This run uses the ASAP7 PDK with modified .lib files. The gates' delay, capacitance and power values were changed, so the results differ from those of the original ASAP7. The other PDK files (.lef, .gds, wire RC) are unchanged.

===== src/rtl/pixel_stream_tx.sv =====
// pixel_stream_tx: pulls pixels from a valid/ready source and drives a registered
// en/data stream with one-cycle hsync (row end) and vsync (frame end) markers,
// followed by programmable horizontal/vertical blanking.
// Optional feature macro: PIXEL_TX_PATTERN_EN adds an internal test-pattern
// generator selected by pattern_en; without it pattern_en is ignored.
module pixel_stream_tx #(
  parameter int PIXEL_W      = 24,
  parameter int FRAME_WIDTH  = 550,
  parameter int FRAME_HEIGHT = 1,
  parameter int H_BLANK      = 4,
  parameter int V_BLANK      = 16
) (
  input  logic               clk,
  input  logic               reset,
  input  logic               start,
  input  logic               src_valid,
  input  logic [PIXEL_W-1:0] src_data,
  output logic               src_ready,
  input  logic               pattern_en,
  output logic               en,
  output logic               hsync,
  output logic               vsync,
  output logic [PIXEL_W-1:0] data,
  output logic               busy,
  output logic [15:0]        frame_count,
  output logic [15:0]        underrun_cnt
);

  typedef enum logic [2:0] {
    S_IDLE,
    S_ACTIVE,
    S_HSYNC,
    S_HBLANK,
    S_VSYNC,
    S_VBLANK
  } state_t;

  localparam logic [15:0] X_LAST  = 16'(FRAME_WIDTH - 1);
  localparam logic [15:0] Y_LAST  = 16'(FRAME_HEIGHT - 1);
  localparam logic [15:0] HB_LAST = 16'((H_BLANK > 0) ? H_BLANK - 1 : 0);
  localparam logic [15:0] VB_LAST = 16'((V_BLANK > 0) ? V_BLANK - 1 : 0);

  state_t               state_reg, state_next;
  logic [15:0]          x_reg, y_reg, blank_reg;
  logic                 en_reg, hsync_reg, vsync_reg;
  logic [PIXEL_W-1:0]   data_reg;
  logic [15:0]          frame_count_reg, underrun_cnt_reg;
  logic                 advance;
  logic                 frame_start;
  logic                 pattern_mode;
  logic [PIXEL_W-1:0]   pixel_in;

  // A frame begins whenever ACTIVE is entered from outside a frame (not after an hsync).
  assign frame_start = (state_next == S_ACTIVE) &&
                       ((state_reg == S_IDLE) || (state_reg == S_VBLANK) || (state_reg == S_VSYNC));

`ifdef PIXEL_TX_PATTERN_EN
  logic pattern_reg;

  // Latch the pattern selection once per frame so a frame is never mixed.
  always_ff @(posedge clk) begin
    if (reset) begin
      pattern_reg <= 1'b0;
    end else if (frame_start) begin
      pattern_reg <= pattern_en;
    end
  end

  assign pattern_mode = pattern_reg;
  assign pixel_in     = pattern_mode ? PIXEL_W'({y_reg[7:0], x_reg[7:0], frame_count_reg[7:0]})
                                     : src_data;
`else
  logic unused_pattern_en;

  assign unused_pattern_en = pattern_en;
  assign pattern_mode      = 1'b0;
  assign pixel_in          = src_data;
`endif

  // Next-state logic; a pixel advances on a handshake or, in pattern mode, every ACTIVE cycle.
  always_comb begin
    state_next = state_reg;
    src_ready  = 1'b0;
    advance    = 1'b0;
    case (state_reg)
      S_IDLE: begin
        if (start) state_next = S_ACTIVE;
      end
      S_ACTIVE: begin
        src_ready = !pattern_mode;
        advance   = pattern_mode || src_valid;
        if (advance && (x_reg == X_LAST)) begin
          state_next = (y_reg == Y_LAST) ? S_VSYNC : S_HSYNC;
        end
      end
      S_HSYNC: begin
        state_next = (H_BLANK == 0) ? S_ACTIVE : S_HBLANK;
      end
      S_HBLANK: begin
        if (blank_reg == HB_LAST) state_next = S_ACTIVE;
      end
      S_VSYNC: begin
        if (V_BLANK == 0) state_next = start ? S_ACTIVE : S_IDLE;
        else              state_next = S_VBLANK;
      end
      S_VBLANK: begin
        if (blank_reg == VB_LAST) state_next = start ? S_ACTIVE : S_IDLE;
      end
      default: state_next = S_IDLE;
    endcase
  end

  // State register.
  always_ff @(posedge clk) begin
    if (reset) state_reg <= S_IDLE;
    else       state_reg <= state_next;
  end

  // Pixel position and blanking counters; blanking states are never back-to-back, so the counter restarts at 0.
  always_ff @(posedge clk) begin
    if (reset) begin
      x_reg     <= '0;
      y_reg     <= '0;
      blank_reg <= '0;
    end else begin
      blank_reg <= ((state_reg == S_HBLANK) || (state_reg == S_VBLANK)) ? blank_reg + 16'd1 : 16'd0;
      if (advance) begin
        x_reg <= (x_reg == X_LAST) ? 16'd0 : x_reg + 16'd1;
      end
      if (state_reg == S_HSYNC) begin
        y_reg <= y_reg + 16'd1;
        x_reg <= '0;
      end
      if (state_reg == S_VSYNC) begin
        y_reg <= '0;
        x_reg <= '0;
      end
    end
  end

  // Registered stream outputs; data holds the last pixel whenever en is low.
  always_ff @(posedge clk) begin
    if (reset) begin
      en_reg    <= 1'b0;
      hsync_reg <= 1'b0;
      vsync_reg <= 1'b0;
      data_reg  <= '0;
    end else begin
      en_reg    <= advance;
      hsync_reg <= (state_reg == S_HSYNC);
      vsync_reg <= (state_reg == S_VSYNC);
      if (advance) data_reg <= pixel_in;
    end
  end

  // Status counters: completed frames wrap, source stalls in ACTIVE saturate.
  always_ff @(posedge clk) begin
    if (reset) begin
      frame_count_reg  <= '0;
      underrun_cnt_reg <= '0;
    end else begin
      if (state_reg == S_VSYNC) frame_count_reg <= frame_count_reg + 16'd1;
      if ((state_reg == S_ACTIVE) && !pattern_mode && !src_valid && (underrun_cnt_reg != 16'hFFFF)) begin
        underrun_cnt_reg <= underrun_cnt_reg + 16'd1;
      end
    end
  end

  assign en           = en_reg;
  assign hsync        = hsync_reg;
  assign vsync        = vsync_reg;
  assign data         = data_reg;
  assign busy         = (state_reg != S_IDLE);
  assign frame_count  = frame_count_reg;
  assign underrun_cnt = underrun_cnt_reg;

endmodule


===== config.mk =====
export PLATFORM = asap7
export DESIGN_NAME = pixel_stream_tx
export DESIGN_NICKNAME = d
export VERILOG_FILES = /design/src/rtl/pixel_stream_tx.sv
export SDC_FILE = /design/constraint.sdc
export NUM_CORES = 1
export LEC_CHECK = 0
export BUFFER_PORTS_ARGS = -buffer_cell BUFx2_ASAP7_75t_R
export CAP_MARGIN = 20
export CELL_PAD_IN_SITES_DETAIL_PLACEMENT = 0
export CELL_PAD_IN_SITES_GLOBAL_PLACEMENT = 1
export CORE_MARGIN = 0.5
export CORE_UTILIZATION = 45
export CORNER = TC
export CTS_CLUSTER_SIZE = 40
export DETAILED_ROUTE_END_ITERATION = 10
export GPL_TIMING_DRIVEN = 0
export PLACE_DENSITY = 0.9
export RECOVER_POWER = 100
export SLEW_MARGIN = 10
export SYNTH_ARGS = -nofsm -noshare
export SYNTH_HDL_FRONTEND = slang
export SYNTH_SLANG_ARGS = --single-unit
export TC_NLDM_LIB_FILES = /design/modified/asap7sc7p5t_AO_RVT_TT_nldm_211120.lib /design/modified/asap7sc7p5t_INVBUF_RVT_TT_nldm_220122.lib /design/modified/asap7sc7p5t_OA_RVT_TT_nldm_211120.lib /design/modified/asap7sc7p5t_SIMPLE_RVT_TT_nldm_211120.lib /design/modified/asap7sc7p5t_SEQ_RVT_TT_nldm_220123.lib

===== constraint.sdc =====
# times in ps, capacitances in fF
create_clock -name clk -period 310 [get_ports clk]
set_input_delay 31 -clock clk [delete_from_list [all_inputs] [get_ports clk]]
set_output_delay 31 -clock clk [all_outputs]
set_load 0.5 [all_outputs]

===== asap7_excerpts/config.mk =====
# Some lines of asap7/config.mk
# A value set with ?= is a default, which the design's own settings replace.
export DONT_USE_CELLS          = *x1p*_ASAP7* *xp*_ASAP7*
export DONT_USE_CELLS          += SDF* ICG*
export IO_PLACER_H             ?= M4
export IO_PLACER_V             ?= M5
export PLACE_DENSITY ?= 0.60
export MIN_ROUTING_LAYER       ?= M2
export MIN_CLK_ROUTING_LAYER   ?= M4
export MAX_ROUTING_LAYER       ?= M7

===== asap7_excerpts/tech.lef =====
# Some lines of asap7/lef/asap7_tech_1x_201209.lef
LAYER M2
  TYPE ROUTING ;
  DIRECTION HORIZONTAL ;
  WIDTH 0.018 ;
  PITCH 0.045 0.036 ;
END M2
LAYER M3
  TYPE ROUTING ;
  DIRECTION VERTICAL ;
  PITCH 0.036 ;
  WIDTH 0.018 ;
END M3
LAYER M4
  TYPE ROUTING ;
  DIRECTION HORIZONTAL ;
  PITCH 0.048 ;
  WIDTH 0.024 ;
END M4
LAYER M5
  TYPE ROUTING ;
  DIRECTION VERTICAL ;
  PITCH 0.048 ;
  WIDTH 0.024 ;
END M5
LAYER M6
  TYPE ROUTING ;
  DIRECTION HORIZONTAL ;
  PITCH 0.064 ;
  WIDTH 0.032 ;
END M6
LAYER M7
  TYPE ROUTING ;
  DIRECTION VERTICAL ;
  PITCH 0.064 ;
  WIDTH 0.032 ;
  TYPE ROUTING ;
  DIRECTION VERTICAL ;
END M7
# Some lines of asap7/lef/asap7sc7p5t_28_R_1x_220121a.lef
SITE asap7sc7p5t
  CLASS CORE ;
  SIZE 0.054 BY 0.270 ;
END asap7sc7p5t

===== asap7_excerpts/setRC.tcl =====
# Some lines of asap7/setRC.tcl
# kohm/um and fF/um, for estimates until the routed wires are extracted.
set_layer_rc -layer M2 -resistance 4.62311E-02 -capacitance 1.84542E-01
set_layer_rc -layer M3 -resistance 3.63251E-02 -capacitance 1.53955E-01
set_layer_rc -layer M4 -resistance 2.03083E-02 -capacitance 1.89434E-01
set_layer_rc -layer M5 -resistance 1.93005E-02 -capacitance 1.71593E-01
set_layer_rc -layer M6 -resistance 1.18619E-02 -capacitance 1.76146E-01
set_layer_rc -layer M7 -resistance 1.25311E-02 -capacitance 1.47030E-01
set_wire_rc -signal -resistance 3.23151E-02 -capacitance 1.73323E-01
set_wire_rc -clock -resistance 5.13971E-02 -capacitance 1.44549E-01

===== asap7_excerpts/modified/cells.lib =====
/* modified .lib (not the original values) */
/* An excerpt, not the whole library; the values are the modified ones that the flow read. Cells:
   for some kinds of gate, the type with the most instances after synthesis of the first run. It
   also covers part of the worst setup path after synthesis of the first run. Some of that path's
   arcs have their delay table, with only the index points near the path's slews and loads. Of an
   arc's conditions, only those that set its delay on the path are kept. The other tables are
   samples, cut to their first index points. Units and nominal conditions, the same in each file,
   are given once. Other cells, attributes and tables are omitted. */
/* /design/modified/asap7sc7p5t_AO_RVT_TT_nldm_211120.lib (modified) */
library (asap7sc7p5t_AO_RVT_TT_nldm_211120) {
  delay_model : table_lookup;
  capacitive_load_unit (1,ff);
  leakage_power_unit : "1pW";
  time_unit : "1ps";
  voltage_unit : "1V";
  nom_voltage : 0.7;
  lu_table_template (delay_template_7x7_x1) {
    variable_1 : input_net_transition;
    variable_2 : total_output_net_capacitance;
  }
  cell (AOI21x1_ASAP7_75t_R) {
    area : 0.11664;
    leakage_power () {
      value : 82.5234;
    }
    pin (Y) {
      direction : output;
      function : "(!A1 * !B) + (!A2 * !B)";
      timing () {
        related_pin : "A1";
        timing_sense : negative_unate;
        timing_type : combinational;
        cell_rise (delay_template_7x7_x1) {
          index_1 ("5, 10");
          index_2 ("0.36, 0.72, 1.44");
          values ( \
            "5.51007, 6.54053, 8.52052", \
            "6.35113, 7.37181, 9.36365" \
          );
        }
      }
    }
    pin (A1) {
      direction : input;
      capacitance : 1.20152;
    }
    pin (A2) {
      direction : input;
      capacitance : 1.04035;
    }
    pin (B) {
      direction : input;
      capacitance : 1.22512;
    }
  }
}
/* /design/modified/asap7sc7p5t_INVBUF_RVT_TT_nldm_220122.lib (modified) */
library (asap7sc7p5t_INVBUF_RVT_TT_nldm_211120) {
  lu_table_template (delay_template_7x7_x1) {
    variable_1 : input_net_transition;
    variable_2 : total_output_net_capacitance;
  }
  cell (BUFx2_ASAP7_75t_R) {
    area : 0.0729;
    leakage_power () {
      value : 125.512;
    }
    pin (Y) {
      direction : output;
      function : "A";
    }
    pin (A) {
      direction : input;
      capacitance : 0.577021;
    }
  }
  cell (BUFx3_ASAP7_75t_R) {
    area : 0.08748;
    pin (Y) {
      direction : output;
      function : "A";
      timing () {
        related_pin : "A";
        timing_sense : positive_unate;
        timing_type : combinational;
        cell_fall (delay_template_7x7_x1) {
          index_1 ("5, 10, 20, 40");
          index_2 ("2.88, 5.76");
          values ( \
            "12.452, 14.9328", \
            "13.5738, 16.0536", \
            "15.996, 18.462", \
            "20.168, 22.7158" \
          );
        }
      }
    }
    pin (A) {
      direction : input;
      capacitance : 0.679957;
    }
  }
  cell (INVx1_ASAP7_75t_R) {
    area : 0.04374;
    leakage_power () {
      value : 71.6223;
    }
    pin (Y) {
      direction : output;
      function : "!A";
      timing () {
        related_pin : "A";
        timing_sense : negative_unate;
        timing_type : combinational;
        cell_rise (delay_template_7x7_x1) {
          index_1 ("5, 10");
          index_2 ("0.72, 1.44");
          values ( \
            "7.45972, 10.6286", \
            "9.39531, 12.5452" \
          );
        }
      }
    }
    pin (A) {
      direction : input;
      capacitance : 0.650924;
    }
  }
}
/* /design/modified/asap7sc7p5t_OA_RVT_TT_nldm_211120.lib (modified) */
library (asap7sc7p5t_OA_RVT_TT_nldm_211120) {
  lu_table_template (delay_template_7x7_x1) {
    variable_1 : input_net_transition;
    variable_2 : total_output_net_capacitance;
  }
  cell (OA211x2_ASAP7_75t_R) {
    area : 0.11664;
    leakage_power () {
      value : 217.071;
    }
    pin (Y) {
      direction : output;
      function : "(A1 * B * C) + (A2 * B * C)";
      timing () {
        related_pin : "A1";
        timing_sense : positive_unate;
        timing_type : combinational;
        cell_rise (delay_template_7x7_x1) {
          index_1 ("5, 10");
          index_2 ("1.44, 2.88, 5.76");
          values ( \
            "23.1838, 26.8734, 33.0335", \
            "24.4255, 28.1197, 34.2726" \
          );
        }
      }
    }
    pin (A1) {
      direction : input;
      capacitance : 0.488092;
    }
    pin (A2) {
      direction : input;
      capacitance : 0.516908;
    }
    pin (B) {
      direction : input;
      capacitance : 0.393812;
    }
    pin (C) {
      direction : input;
      capacitance : 0.404454;
    }
  }
}
/* /design/modified/asap7sc7p5t_SIMPLE_RVT_TT_nldm_211120.lib (modified) */
library (asap7sc7p5t_SIMPLE_RVT_TT_nldm_211120) {
  lu_table_template (delay_template_7x7_x1) {
    variable_1 : input_net_transition;
    variable_2 : total_output_net_capacitance;
  }
  power_lut_template (power_template_7x7_x1) {
    variable_1 : input_transition_time;
    variable_2 : total_output_net_capacitance;
  }
  cell (AND2x2_ASAP7_75t_R) {
    area : 0.08748;
    pin (Y) {
      direction : output;
      function : "(A * B)";
      timing () {
        related_pin : "B";
        timing_sense : positive_unate;
        timing_type : combinational;
        cell_rise (delay_template_7x7_x1) {
          index_1 ("5, 10");
          index_2 ("1.44, 2.88");
          values ( \
            "16.6732, 19.7797", \
            "18.0961, 21.1968" \
          );
        }
      }
    }
    pin (A) {
      direction : input;
      capacitance : 0.531659;
    }
    pin (B) {
      direction : input;
      capacitance : 0.578954;
    }
  }
  cell (AND3x1_ASAP7_75t_R) {
    area : 0.08748;
    leakage_power () {
      value : 67.5092;
    }
    pin (Y) {
      direction : output;
      function : "(A * B * C)";
      internal_power () {
        related_pin : "C";
        rise_power (power_template_7x7_x1) {
          index_1 ("5, 10, 20");
          index_2 ("0.72, 1.44, 2.88");
          values ( \
            "0.0903808, 0.0943234, 0.0985609", \
            "0.0874087, 0.0911706, 0.0954335", \
            "0.0830271, 0.0864402, 0.0885578" \
          );
        }
      }
    }
    pin (A) {
      direction : input;
      capacitance : 0.648731;
    }
    pin (B) {
      direction : input;
      capacitance : 0.608317;
    }
    pin (C) {
      direction : input;
      capacitance : 0.607519;
    }
  }
  cell (NAND2x1_ASAP7_75t_R) {
    area : 0.08748;
    leakage_power () {
      value : 101.271;
    }
    pin (Y) {
      direction : output;
      function : "(!A) + (!B)";
      internal_power () {
        related_pin : "B";
        rise_power (power_template_7x7_x1) {
          index_1 ("5, 10");
          index_2 ("0.72, 1.44");
          values ( \
            "0.292781, 0.304428", \
            "0.281263, 0.290388" \
          );
        }
      }
    }
    pin (A) {
      direction : input;
      capacitance : 0.910968;
    }
    pin (B) {
      direction : input;
      capacitance : 0.911105;
    }
  }
  cell (NAND2x2_ASAP7_75t_R) {
    area : 0.1458;
    pin (Y) {
      direction : output;
      function : "(!A) + (!B)";
      timing () {
        related_pin : "A";
        timing_sense : negative_unate;
        timing_type : combinational;
        cell_fall (delay_template_7x7_x1) {
          index_1 ("40, 80, 160");
          index_2 ("1.44, 2.88, 5.76");
          values ( \
            "13.2011, 16.3439, 21.6789", \
            "16.2213, 20.5028, 27.3284", \
            "18.9833, 25.1383, 34.5923" \
          );
        }
      }
    }
    pin (A) {
      direction : input;
      capacitance : 1.76829;
    }
    pin (B) {
      direction : input;
      capacitance : 1.87636;
    }
  }
  cell (NOR2x1_ASAP7_75t_R) {
    area : 0.08748;
    leakage_power () {
      value : 54.9821;
    }
    pin (Y) {
      direction : output;
      function : "(!A * !B)";
      timing () {
        related_pin : "A";
        timing_sense : negative_unate;
        timing_type : combinational;
        cell_rise (delay_template_7x7_x1) {
          index_1 ("5, 10, 20");
          index_2 ("0.72, 1.44, 2.88");
          values ( \
            "9.78094, 12.7377, 18.5626", \
            "11.3655, 14.3456, 20.2008", \
            "13.8814, 17.1975, 23.0841" \
          );
        }
      }
    }
    pin (A) {
      direction : input;
      capacitance : 0.831129;
    }
    pin (B) {
      direction : input;
      capacitance : 0.844259;
    }
  }
  cell (OR3x1_ASAP7_75t_R) {
    area : 0.08748;
    leakage_power () {
      value : 129.41;
    }
    pin (Y) {
      direction : output;
      function : "(A) + (B) + (C)";
    }
    pin (A) {
      direction : input;
      capacitance : 0.585594;
    }
    pin (B) {
      direction : input;
      capacitance : 0.547531;
    }
    pin (C) {
      direction : input;
      capacitance : 0.547815;
    }
  }
  cell (OR5x1_ASAP7_75t_R) {
    area : 0.11664;
    pin (Y) {
      direction : output;
      function : "(A) + (B) + (C) + (D) + (E)";
      timing () {
        related_pin : "D";
        timing_sense : positive_unate;
        timing_type : combinational;
        cell_fall (delay_template_7x7_x1) {
          index_1 ("10, 20");
          index_2 ("1.44, 2.88, 5.76");
          values ( \
            "33.7476, 38.6077, 46.5646", \
            "35.0896, 39.9665, 47.9114" \
          );
        }
      }
    }
    pin (A) {
      direction : input;
      capacitance : 0.511494;
    }
    pin (B) {
      direction : input;
      capacitance : 0.46497;
    }
    pin (C) {
      direction : input;
      capacitance : 0.463326;
    }
    pin (D) {
      direction : input;
      capacitance : 0.46395;
    }
    pin (E) {
      direction : input;
      capacitance : 0.500885;
    }
  }
  cell (XNOR2x2_ASAP7_75t_R) {
    area : 0.16038;
    leakage_power () {
      value : 286.21;
    }
    pin (Y) {
      direction : output;
      function : "(A * B) + (!A * !B)";
    }
    pin (A) {
      direction : input;
      capacitance : 0.807304;
    }
    pin (B) {
      direction : input;
      capacitance : 0.780489;
    }
  }
  cell (XOR2x2_ASAP7_75t_R) {
    area : 0.16038;
    pin (Y) {
      direction : output;
      function : "(A * !B) + (!A * B)";
      timing () {
        related_pin : "B";
        timing_sense : negative_unate;
        timing_type : combinational;
        when : "A";
        cell_rise (delay_template_7x7_x1) {
          index_1 ("10, 20, 40");
          index_2 ("1.44, 2.88, 5.76");
          values ( \
            "35.3031, 39.2075, 45.8921", \
            "38.8716, 42.7754, 49.4799", \
            "44.9242, 48.8957, 55.5959" \
          );
        }
      }
    }
    pin (A) {
      direction : input;
      capacitance : 0.764295;
    }
    pin (B) {
      direction : input;
      capacitance : 0.806786;
    }
  }
}
/* /design/modified/asap7sc7p5t_SEQ_RVT_TT_nldm_220123.lib (modified) */
library (asap7sc7p5t_SEQ_RVT_TT_nldm_220123) {
  lu_table_template (delay_template_7x7) {
    variable_1 : input_net_transition;
    variable_2 : total_output_net_capacitance;
  }
  power_lut_template (passive_power_template_7x1) {
    variable_1 : input_transition_time;
  }
  cell (DFFHQNx1_ASAP7_75t_R) {
    area : 0.2916;
    leakage_power () {
      value : 264.198;
    }
    pin (QN) {
      direction : output;
      function : "IQN";
      timing () {
        related_pin : "CLK";
        timing_sense : non_unate;
        timing_type : rising_edge;
        cell_rise (delay_template_7x7) {
          index_1 ("5, 10");
          index_2 ("2.88, 5.76, 11.52");
          values ( \
            "56.1132, 68.6223, 90.839", \
            "57.7421, 70.2496, 92.4663" \
          );
        }
      }
    }
    pin (CLK) {
      direction : input;
      capacitance : 0.41302;
      internal_power () {
        when : "(!D * !QN)";
        fall_power (passive_power_template_7x1) {
          index_1 ("5, 10, 20");
          values ( \
            "0.895186, 0.889832, 0.880629" \
          );
        }
      }
    }
    pin (D) {
      direction : input;
      capacitance : 0.486175;
    }
    ff (IQN,IQNN) {
      clocked_on : "CLK";
      next_state : "!D";
    }
  }
}

The following results are with the modified .lib, not the original.
Yosys cells after proc, flatten, opt, wreduce, memory -nomap -nowiden
Cells that the tools add are included.
{"block": "word_totals", "latch_bits": 0, "mem_count": 0, "romBits": 0, "mem_bits_rw": 0, "register_bits": 110}
{"block": "op_classes", "add_sub_neg": 5, "n_lt_le_gt_ge": 0, "n_mux": 10, "n_mul": 0, "reduce_logical": 12, "eq_ne": 13, "bitwise_logic": 1, "div_mod_pow": 0, "n_shift": 0}
{"cell": "16-bit by 1-bit adder with 16-bit output, second input constant", "n": 5}
{"cell": "3-bit case mux with 6 select lines", "n": 1}
{"cell": "16-bit by 10-bit equality test with 1-bit output, second input constant", "n": 1}
{"cell": "16-bit by 2-bit equality test with 1-bit output, second input constant", "n": 1}
{"cell": "16-bit by 4-bit equality test with 1-bit output, second input constant", "n": 1}
{"cell": "16-bit logical NOT", "n": 1}
{"cell": "16-bit 2-to-1 mux", "n": 1}
{"cell": "16-bit inequality test, second input constant", "n": 1}
{"cell": "3-bit 2-to-1 mux", "n": 5}
{"cell": "3-bit by 2-bit equality test with 1-bit output, second input constant", "n": 2}
{"cell": "3-bit equality test, second input constant", "n": 2}
{"cell": "2-bit inequality test, second input constant", "n": 3}
{"cell": "4-bit AND reduction", "n": 1}
{"cell": "2-bit OR reduction", "n": 2}
{"cell": "3-bit by 1-bit equality test with 1-bit output, second input constant", "n": 1}
{"cell": "1-bit logical AND", "n": 3}
{"cell": "3-bit logical NOT", "n": 1}
{"cell": "1-bit 2-to-1 mux", "n": 3}
{"cell": "3-bit nonzero test", "n": 1}
{"cell": "3-bit OR reduction", "n": 1}
{"cell": "2-bit by 1-bit inequality test with 1-bit output, second input constant", "n": 1}
{"cell": "1-bit logical NOT", "n": 1}
{"cell": "1-bit logical OR", "n": 1}
{"cell": "1-bit NOT", "n": 1}

Longest topological paths before layout
Gate-level depths: netlist of the first run.
{"block": "depth", "depth_word": 4, "mapped_depth": 8, "depth_no_buf": 6}

Worst setup path before layout of the first run
Ideal clock, no wire load.
{"block": "synth_timing", "path_kind": "flip-flop to flip-flop", "from": "reg state_reg[2]", "to": "reg x_reg[13]", "synth_period_minus_slack_ps": 271.5, "arrival_time_ps": 257.9, "required_time_ps": 296.4, "path_stages_with_launch": 8, "setup_slack_ps": 38.5, "n_path_buf": 1, "cell_sequence": "DFFHQNx1 > NAND2x2 > OR5x1 > OR5x1 > BUFx3 > OR5x1 > XOR2x2 > AND2x2"}
{"block": "synth_between", "elab_chain_cells": 2, "word_cells_on_any_way": 5}
{"element": "start: declaration", "line": "43", "rtl": "state_t state_reg, state_next;"}
{"element": "start signal: assignment", "line": "116", "rtl": "else state_reg <= state_next;"}
{"element": "3-bit by 2-bit equality test with 1-bit output (tied with other cells)", "line": "130", "rtl": "if (state_reg == S_HSYNC) begin"}
{"element": "3-bit OR reduction (no line) / 1-bit 2-to-1 mux (equally long branches)"}
{"element": "end signal: assignment", "line": "128", "rtl": "x_reg <= (x_reg == X_LAST) ? 16'd0 : x_reg + 16'd1;"}
{"element": "end: declaration", "line": "44", "rtl": "logic [15:0] x_reg, y_reg, blank_reg;"}
Parallel ways exist; a longest one is shown, timed or not.
A chain may end at the register's enable or synchronous reset.

Worst setup path after layout of the first run
Same ends and word-level chain as after synthesis.

Cells and area after synthesis of the first run, for the excerpt's cell types
{"cell": "DFFHQNx1", "n": 110, "total_area_um2": 32.076}
{"cell": "INVx1", "n": 75, "total_area_um2": 3.280}
{"cell": "NAND2x1", "n": 64, "total_area_um2": 5.599}
{"cell": "AND3x1", "n": 53, "total_area_um2": 4.636}
{"cell": "OR3x1", "n": 38, "total_area_um2": 3.324}
{"cell": "OA211x2", "n": 29, "total_area_um2": 3.383}
{"cell": "AND2x2", "n": 23, "total_area_um2": 2.012}
{"cell": "BUFx2", "n": 21, "total_area_um2": 1.531}
{"cell": "OR5x1", "n": 11, "total_area_um2": 1.283}
{"cell": "XNOR2x2", "n": 9, "total_area_um2": 1.443}
{"cell": "XOR2x2", "n": 9, "total_area_um2": 1.443}
{"cell": "NOR2x1", "n": 7, "total_area_um2": 0.612}
{"cell": "AOI21x1", "n": 4, "total_area_um2": 0.467}
{"cell": "NAND2x2", "n": 1, "total_area_um2": 0.146}
{"cell": "BUFx3", "n": 1, "total_area_um2": 0.087}
{"cell": "other types (14)", "n": 95, "total_area_um2": 10.527}
{"cell": "total", "n": 550, "total_area_um2": 71.850}

Slew, load and delay along the worst setup path after synthesis of the first run
Ideal clock, no wire load.
{"block": "synth_launch", "path_kind": "flip-flop to flip-flop", "launch_clock_arrival_ps": 0.0}
{"cell": "DFFHQNx1", "pins": "CLK to QN", "edge_in_out": "rise to rise", "input_transition_ps": 0.0, "fanout": 7, "load_cap_fF": 5.61, "cell_delay_ps": 66.3, "t_out_ps": 66.3}
{"cell": "NAND2x2", "pins": "A to Y", "edge_in_out": "rise to fall", "input_transition_ps": 55.9, "fanout": 4, "load_cap_fF": 2.06, "cell_delay_ps": 16.0, "t_out_ps": 82.3}
{"cell": "OR5x1", "pins": "E to Y", "edge_in_out": "fall to fall", "input_transition_ps": 16.2, "fanout": 4, "load_cap_fF": 2.58, "cell_delay_ps": 38.8, "t_out_ps": 121.1}
{"cell": "OR5x1", "pins": "E to Y", "edge_in_out": "fall to fall", "input_transition_ps": 19.9, "fanout": 1, "load_cap_fF": 0.68, "cell_delay_ps": 32.3, "t_out_ps": 153.4}
{"cell": "BUFx3", "pins": "A to Y", "edge_in_out": "fall to fall", "input_transition_ps": 10.7, "fanout": 7, "load_cap_fF": 5.07, "cell_delay_ps": 15.6, "t_out_ps": 169.0}
{"cell": "OR5x1", "pins": "D to Y", "edge_in_out": "fall to fall", "input_transition_ps": 10.6, "fanout": 3, "load_cap_fF": 2.35, "cell_delay_ps": 36.9, "t_out_ps": 205.9}
{"cell": "XOR2x2", "pins": "B to Y", "edge_in_out": "fall to rise", "input_transition_ps": 18.7, "fanout": 1, "load_cap_fF": 0.58, "cell_delay_ps": 36.1, "t_out_ps": 242.0}
{"cell": "AND2x2", "pins": "B to Y", "edge_in_out": "rise to rise", "input_transition_ps": 9.7, "fanout": 1, "load_cap_fF": 0.49, "cell_delay_ps": 16.0, "t_out_ps": 257.9}
{"block": "synth_capture", "arrival_time_ps": 257.9, "required_time_ps": 296.4, "setup_slack_ps": 38.5}

The following results are with the modified .lib, not the original.
==> metrics.md, run 1 <==
| Metric | Value |
|---|---|
| Share of Yosys cell area claimed by the top area cell type | `44.6%` |
| Clk_skew | `3.74 ps` |
| Biggest area consumer among synthesized cells | `DFFHQNx1` |
| WL/cell | `1.71 µm` |
| Gr usage total | `8.45%` |
| PD cells | `13400 nW/µm²` |
| Initial Utilization | `46.0%` |
| RSZ-0062 raised after global routing | `false` |
| Setup repair bufs after CTS | `0` |
| Die X | `13.6 µm` |
| Synth cell types | `29` |
| Hpwl dp | `953 µm` |
| CP Launch Type | `register` |
| TritonCTS buffer count | `9` |
| Largest net degree at the start of global routing | `19` |
| Power Total | `0.00110 W` |
| Root Buffer | `BUFx4` |
| Via count | `5010` |
| Critical Path AT | `323 ps` |
| Max reg flops | `24` |
| Util after Layout | `52.7%` |
| Hold_sp | `src_data[9]` |
| Cell count after synthesis | `550` |
| Crit Path Max Fanout | `7` |
| Max Slew Vio Count | `0` |
| CP Class | `reg -> reg` |
| Core area | `156 µm²` |
| Synth Flop Type | `DFFHQNx1` |
| TritonCTS clock tree | `built` |
| Vias in the first global route | `4698` |
| FP Rows | `46` |
| Post-synthesis sequential area ratio | `44.6%` |
| # IOs | `90` |
| Leak | `83.1 nW` |
| Share of cells above drive strength 1 | `33.9%` |
| Mapped Area | `71.9 µm²` |
| CTS clk-pin slew, worst paths | `21 ps` |
| Status | `finished clean` |
| Max-cap violations | `0` |
| Post-synth net total | `579` |
| Worst Setup SP | `state_reg[2]$_SDFFE_PP0P_` |
| Vias per Instance | `6.72` |
| Synth top area cells | `DFFHQNx1 45%, NAND2x1 7.8%, AND3x1 6.5%` |
| Wl on M2 | `519 µm` |
| Clock buffer depth | `2` |
| DR pass1 iterations | `3` |
| Die H | `13.6 µm` |
| Final period util | `94.1%` |
| Latest clock arrival within the worst-skew pair | `43 ps` |
| CTS sink cnt | `110` |
| Worst-Margin Slew | `67.2 ps` |
| Max Freq | `3430 MHz` |
| GRT Residual Overflow | `0` |
| Worst min-delay path category | `in -> reg` |
| Nets | `678` |
| Peak VDD IR | `4110 µV` |
| Finish-stage setup viols | `0` |
| PortBufs | `88` |
| First-pass GRT wire length | `2.06 mm` |
| Wire length on M3 | `614 µm` |
| R2R Path Start | `state_reg[2]$_SDFFE_PP0P_` |
| Final WL | `1.27 mm` |
| DRC | `0` |
| Slew margin rel. | `79.0%` |
| Filler Cell Count | `815` |
| Synth async-reset ratio | `0%` |
| Die ar. | `186 µm²` |
| Final Non-Filler Cells | `746` |
| Ys Warns | `1` |
| CTS resizes | `0` |
| H-tree levels | `3` |
| Violation count after the first detailed-route iteration | `94` |
| DR WL M4 | `104 µm` |
| Diodes inserted | `0` |
| Post-synthesis register bit count | `110` |
| Final TNS setup | `0 ps` |
| Critical Path Sink Type | `register` |
| Hold-fix buffers, CTS | `0` |
| Post-DRT Antenna Nets | `0` |
| Post-route minimum period | `292 ps` |
| Placed Cells | `730` |
| Worst Path Required | `342 ps` |
| Final Hold Viols | `0` |
| Avg Synthesized Cell Area | `0.131 µm²` |
| GPL Wtd Cong | `0.598` |
| Area Overhead vs Synth | `14.6%` |
[layout make-up]
type                       count  area, µm²  area share (%)
tap                           92       2.68            3.26
inverter                      75       3.28            3.98
sequential                   110       32.1            39.0
buffer                        23       1.68            2.04
clock inverter                 6      0.496           0.602
multi-input combinational    342       34.7            42.2
clock buffer                  10      0.991            1.20
timing repair buffer          88       6.42            7.79
[routing by layer]
metal	up-vias	global-route usage (%)	share of wire, %
M1	2058	-	-
M2	2670	19.5	41
M3	230	16.8	48
M4	52	2.17	8.2
M5	0	2.72	2.7
M6	0	0	0
M7	-	0	0
[metrics by stage]
step / hold slack [ps] / cell area [µm²] / setup WS (ps)
floorplan: 45.2 / 71.9 / 38.5
global placement: 52.5 / 80.9 / 27.8
detailed placement: 53.8 / 80.9 / 26.5
CTS: 8.38 / 82.4 / 23.6
global route: 5.89 / 82.3 / 12.5
finish: 9.67 / 82.3 / 18.4
[where the power goes]
group	internal (W)	leakage [nW]	switching [W]
Sequential	0.000699	27.8	0.0000147
Clock	0.000105	1.84	0.000132
Combinational	0.0000914	53.5	0.0000625
Total	0.000895	83.1	0.000209
[worst max-delay path, stage by stage (launching register included)]
cell,delay (ps)
DFFHQNx1,76
NAND2x2,18
OR5x1,40
OR5x1,32
BUFx2,19
OR5x1,40
XOR2x2,38
AND2x2,16
[cell usage after synthesis (all sizes together) (11+ instances only)]
library cell	instances
AND2	24
AND3	53
BUF	23
DFFHQN	110
INV	75
NAND2	65
OA211	29
OAI21	20
OR2	16
OR3	38
OR4	23
OR5	11
XNOR2	11
[kinds of logic after synthesis]
group                     share of synthesized area (%)
DFF                                                44.6
AOI/OAI and AO/OA                                  10.9
and+or+nand+nor                                    32.9
xor gates and xnor gates                           4.50
buffers and inverters                              7.02
[path summary, 6_finish.rpt]
kind | to | slack [ps] | depth (start not counted)
max | x_reg[13]$_SDFFE_PP0P_ | 18 | 7
min | data[9]$_SDFFE_PP0P_ | 10 | 2
min reg2reg | underrun_cnt[15]$_SDFFE_PP0P_ | 54 | 1
max reg2reg | x_reg[13]$_SDFFE_PP0P_ | 18 | 7
[placed cells by master, fill, tap and decap left out, types with 9 or more instances in the layout]
cell type / netlist / final
XNOR2x2: 9 / 9
AND4x1: 10 / 10
OR5x1: 11 / 11
INVx1: 75 / 75
NAND2x1: 64 / 64
OAI21x1: 20 / 20
AND2x2: 23 / 23
OA211x2: 29 / 29
BUFx4: 0 / 9
OR4x1: 23 / 23
OR3x1: 38 / 38
XOR2x2: 9 / 9
AND3x1: 53 / 53
BUFx2: 21 / 112
DFFHQNx1: 110 / 110
OR2x2: 16 / 16
No activity file was read; power rests on OpenSTA's default activity.
==> inputs of run 2 (changes only) <==
- CORE_MARGIN: 0.5 -> 2
- HOLD_SLACK_MARGIN: not set -> 2.0
The following results are with the modified .lib, not the original.
==> run 2 against run 1 <==
Register-to-register slack about the same; total power increased by 1.8%; highest routed layer unchanged; die area increased by 49%; non-clock buffer count unchanged; clock power increased by 8%; sequential power about the same; worst hold slack got worse by 1.4 ps; critical endpoint unchanged; cell count unchanged.
==> metrics.md, run 2 (synthesized netlist as in run 1, its figures left out) <==
| Metric | Value |
|---|---|
| Max-cap violations | `0 (unchanged)` |
| CTS clk-pin slew, worst paths | `22 ps (was 21 ps)` |
| Final TNS setup | `0 ps (unchanged)` |
| H-tree levels | `3 (unchanged)` |
| GPL Wtd Cong | `0.561 (was 0.598)` |
| Core area | `156 µm² (unchanged)` |
| GRT Residual Overflow | `0 (unchanged)` |
| Latest clock arrival within the worst-skew pair | `44 ps (was 43 ps)` |
| Leak | `83.4 nW (was 83.1 nW)` |
| Max reg flops | `24 (unchanged)` |
| FP Rows | `46 (unchanged)` |
| Commonest non-fill, non-tap cell in the layout | `BUFx2 (unchanged)` |
| Violation count after the first detailed-route iteration | `120 (was 94)` |
| Power Total | `0.00112 W (was 0.00110 W)` |
| Placed Cells | `730 (unchanged)` |
| DR pass1 iterations | `3 (unchanged)` |
| PD cells | `13600 nW/µm² (was 13400 nW/µm²)` |
| Clock buffer depth | `2 (unchanged)` |
| DR WL M4 | `126 µm (was 104 µm)` |
| Wl on M2 | `596 µm (was 519 µm)` |
| CP Launch Type | `register (unchanged)` |
| Post-route minimum period | `293 ps (was 292 ps)` |
| Hpwl dp | `1.07 mm (was 953 µm)` |
| Area Overhead vs Synth | `14.8% (was 14.6%)` |
| CP Class | `reg -> reg (unchanged)` |
| Max Freq | `3420 MHz (was 3430 MHz)` |
| PortBufs | `88 (unchanged)` |
| CTS resizes | `0 (unchanged)` |
| Wire length on M3 | `631 µm (was 614 µm)` |
| WL/cell | `1.88 µm (was 1.71 µm)` |
| Nets | `678 (unchanged)` |
| Hold-fix buffers, CTS | `0 (unchanged)` |
| Vias in the first global route | `4696 (was 4698)` |
| Crit Path Max Fanout | `7 (unchanged)` |
| Finished Cell Area | `82.5 µm² (was 82.3 µm²)` |
| Worst min-delay path category | `in -> reg (unchanged)` |
| Critical Path Sink Type | `register (unchanged)` |
| Initial Utilization | `46.0% (unchanged)` |
| Gr usage total | `6.11% (was 8.45%)` |
| Die ar. | `277 µm² (was 186 µm²)` |
| Critical Path AT | `325 ps (was 323 ps)` |
| Worst hold slack | `8.25 ps (was 9.67 ps)` |
| Final WL | `1.40 mm (was 1.27 mm)` |
| RSZ-0062 raised after global routing | `false (unchanged)` |
| Worst-Margin Slew | `67.6 ps (was 67.2 ps)` |
| Share of cells above drive strength 1 | `33.9% (unchanged)` |
| Die X | `16.6 µm (was 13.6 µm)` |
| Vias per Instance | `6.80 (was 6.72)` |
| Largest net degree at the start of global routing | `20 (was 19)` |
| Status | `finished clean (unchanged)` |
| Final period util | `94.4% (was 94.1%)` |
| # IOs | `90 (unchanged)` |
| Clk_skew | `3.86 ps (was 3.74 ps)` |
| TritonCTS buffer count | `9 (unchanged)` |
| Sequential cell area | `32.1 µm² (unchanged)` |
| Peak VDD IR | `3770 µV (was 4110 µV)` |
| Die H | `16.6 µm (was 13.6 µm)` |
| Finish-stage setup viols | `0 (unchanged)` |
| CTS sink cnt | `110 (unchanged)` |
| First-pass GRT wire length | `2.27 mm (was 2.06 mm)` |
| Via count | `5074 (was 5010)` |
| Most frequent cells in the layout | `111 x BUFx2, 110 x DFFHQNx1, 75 x INVx1 (was 112 x BUFx2, 110 x DFFHQNx1, 75 x INVx1)` |
| Filler Cell Count | `816 (was 815)` |
| Post-DRT Antenna Nets | `0 (unchanged)` |
| Root Buffer | `BUFx4 (unchanged)` |
| Max Slew Vio Count | `0 (unchanged)` |
| TritonCTS clock tree | `built (unchanged)` |
| Multi-input gate area | `34.7 µm² (unchanged)` |
| DP Area | `80.9 µm² (unchanged)` |
| Worst Path Required | `343 ps (was 342 ps)` |
| DRC | `0 (unchanged)` |
| Setup repair bufs after CTS | `0 (unchanged)` |
| Diodes inserted | `0 (unchanged)` |
| Slew margin rel. | `78.9% (was 79.0%)` |
| Final Hold Viols | `0 (unchanged)` |
| Final Non-Filler Cells | `746 (unchanged)` |
-- run 2: changes by cell type in the layout (fill, tap and decap cells not counted) --
cell	before	now
INVx6	0	1
INVx3	3	1
BUFx2	112	111
INVx4	2	3
BUFx8	0	1
-- run 2: worst paths after layout --
kind                                       from                             to  slack [ps]  cells after the start
setup / recovery      state_reg[2]$_SDFFE_PP0P_         x_reg[13]$_SDFFE_PP0P_          17                      7
hold / removal                      src_data[8]           data[8]$_SDFFE_PP0P_           8                      2
setup reg to reg      state_reg[2]$_SDFFE_PP0P_         x_reg[13]$_SDFFE_PP0P_          17                      7
hold reg to reg   underrun_cnt[15]$_SDFFE_PP0P_  underrun_cnt[15]$_SDFFE_PP0P_          53                      1
-- run 2: layout make-up --
type	instances	area share, %
Clock inverter	6	0.671
Sequential cell	110	38.9
Clock buffer	10	1.33
Timing Repair Buffer	88	7.78
Inverter	75	3.98
Tap cell	92	3.25
Multi-Input combinational cell	342	42.1
Buffer	23	2.03
-- run 2: layer usage --
layer / vias to the layer above / GRT usage (%) / part of all wire, %
M1: 2058 / - / -
M7: - / 0 / 0
M5: 0 / 2.06 / 3.6
M2: 2694 / 14.6 / 42
M4: 54 / 1.90 / 9.0
M6: 0 / 0 / 0
M3: 268 / 11.2 / 45
-- run 2: per-stage QoR --
stage | utilization (%) | setup slack (ps)
floorplan | - | 38.5
global placement | 51.8 | 27.9
detailed placement | 51.8 | 25.7
CTS | 52.9 | 23.1
global route | 52.8 | 12.9
finish | 52.8 | 17.3
-- run 2: critical path: stages (launching register included) --
cell and delay [ps]:
DFFHQNx1 77, NAND2x2 18, OR5x1 41, OR5x1 32
BUFx2 19, OR5x1 39, XOR2x2 37, AND2x2 16
-- run 2: power by group --
| part | leakage [nW] | internal (W) | switching (W) |
|---|---|---|---|
| Combinational | 53.5 | 0.0000915 | 0.0000634 |
| Sequential | 27.8 | 0.000698 | 0.0000148 |
| Clock | 2.14 | 0.000119 | 0.000137 |
| Total | 83.4 | 0.000909 | 0.000215 |
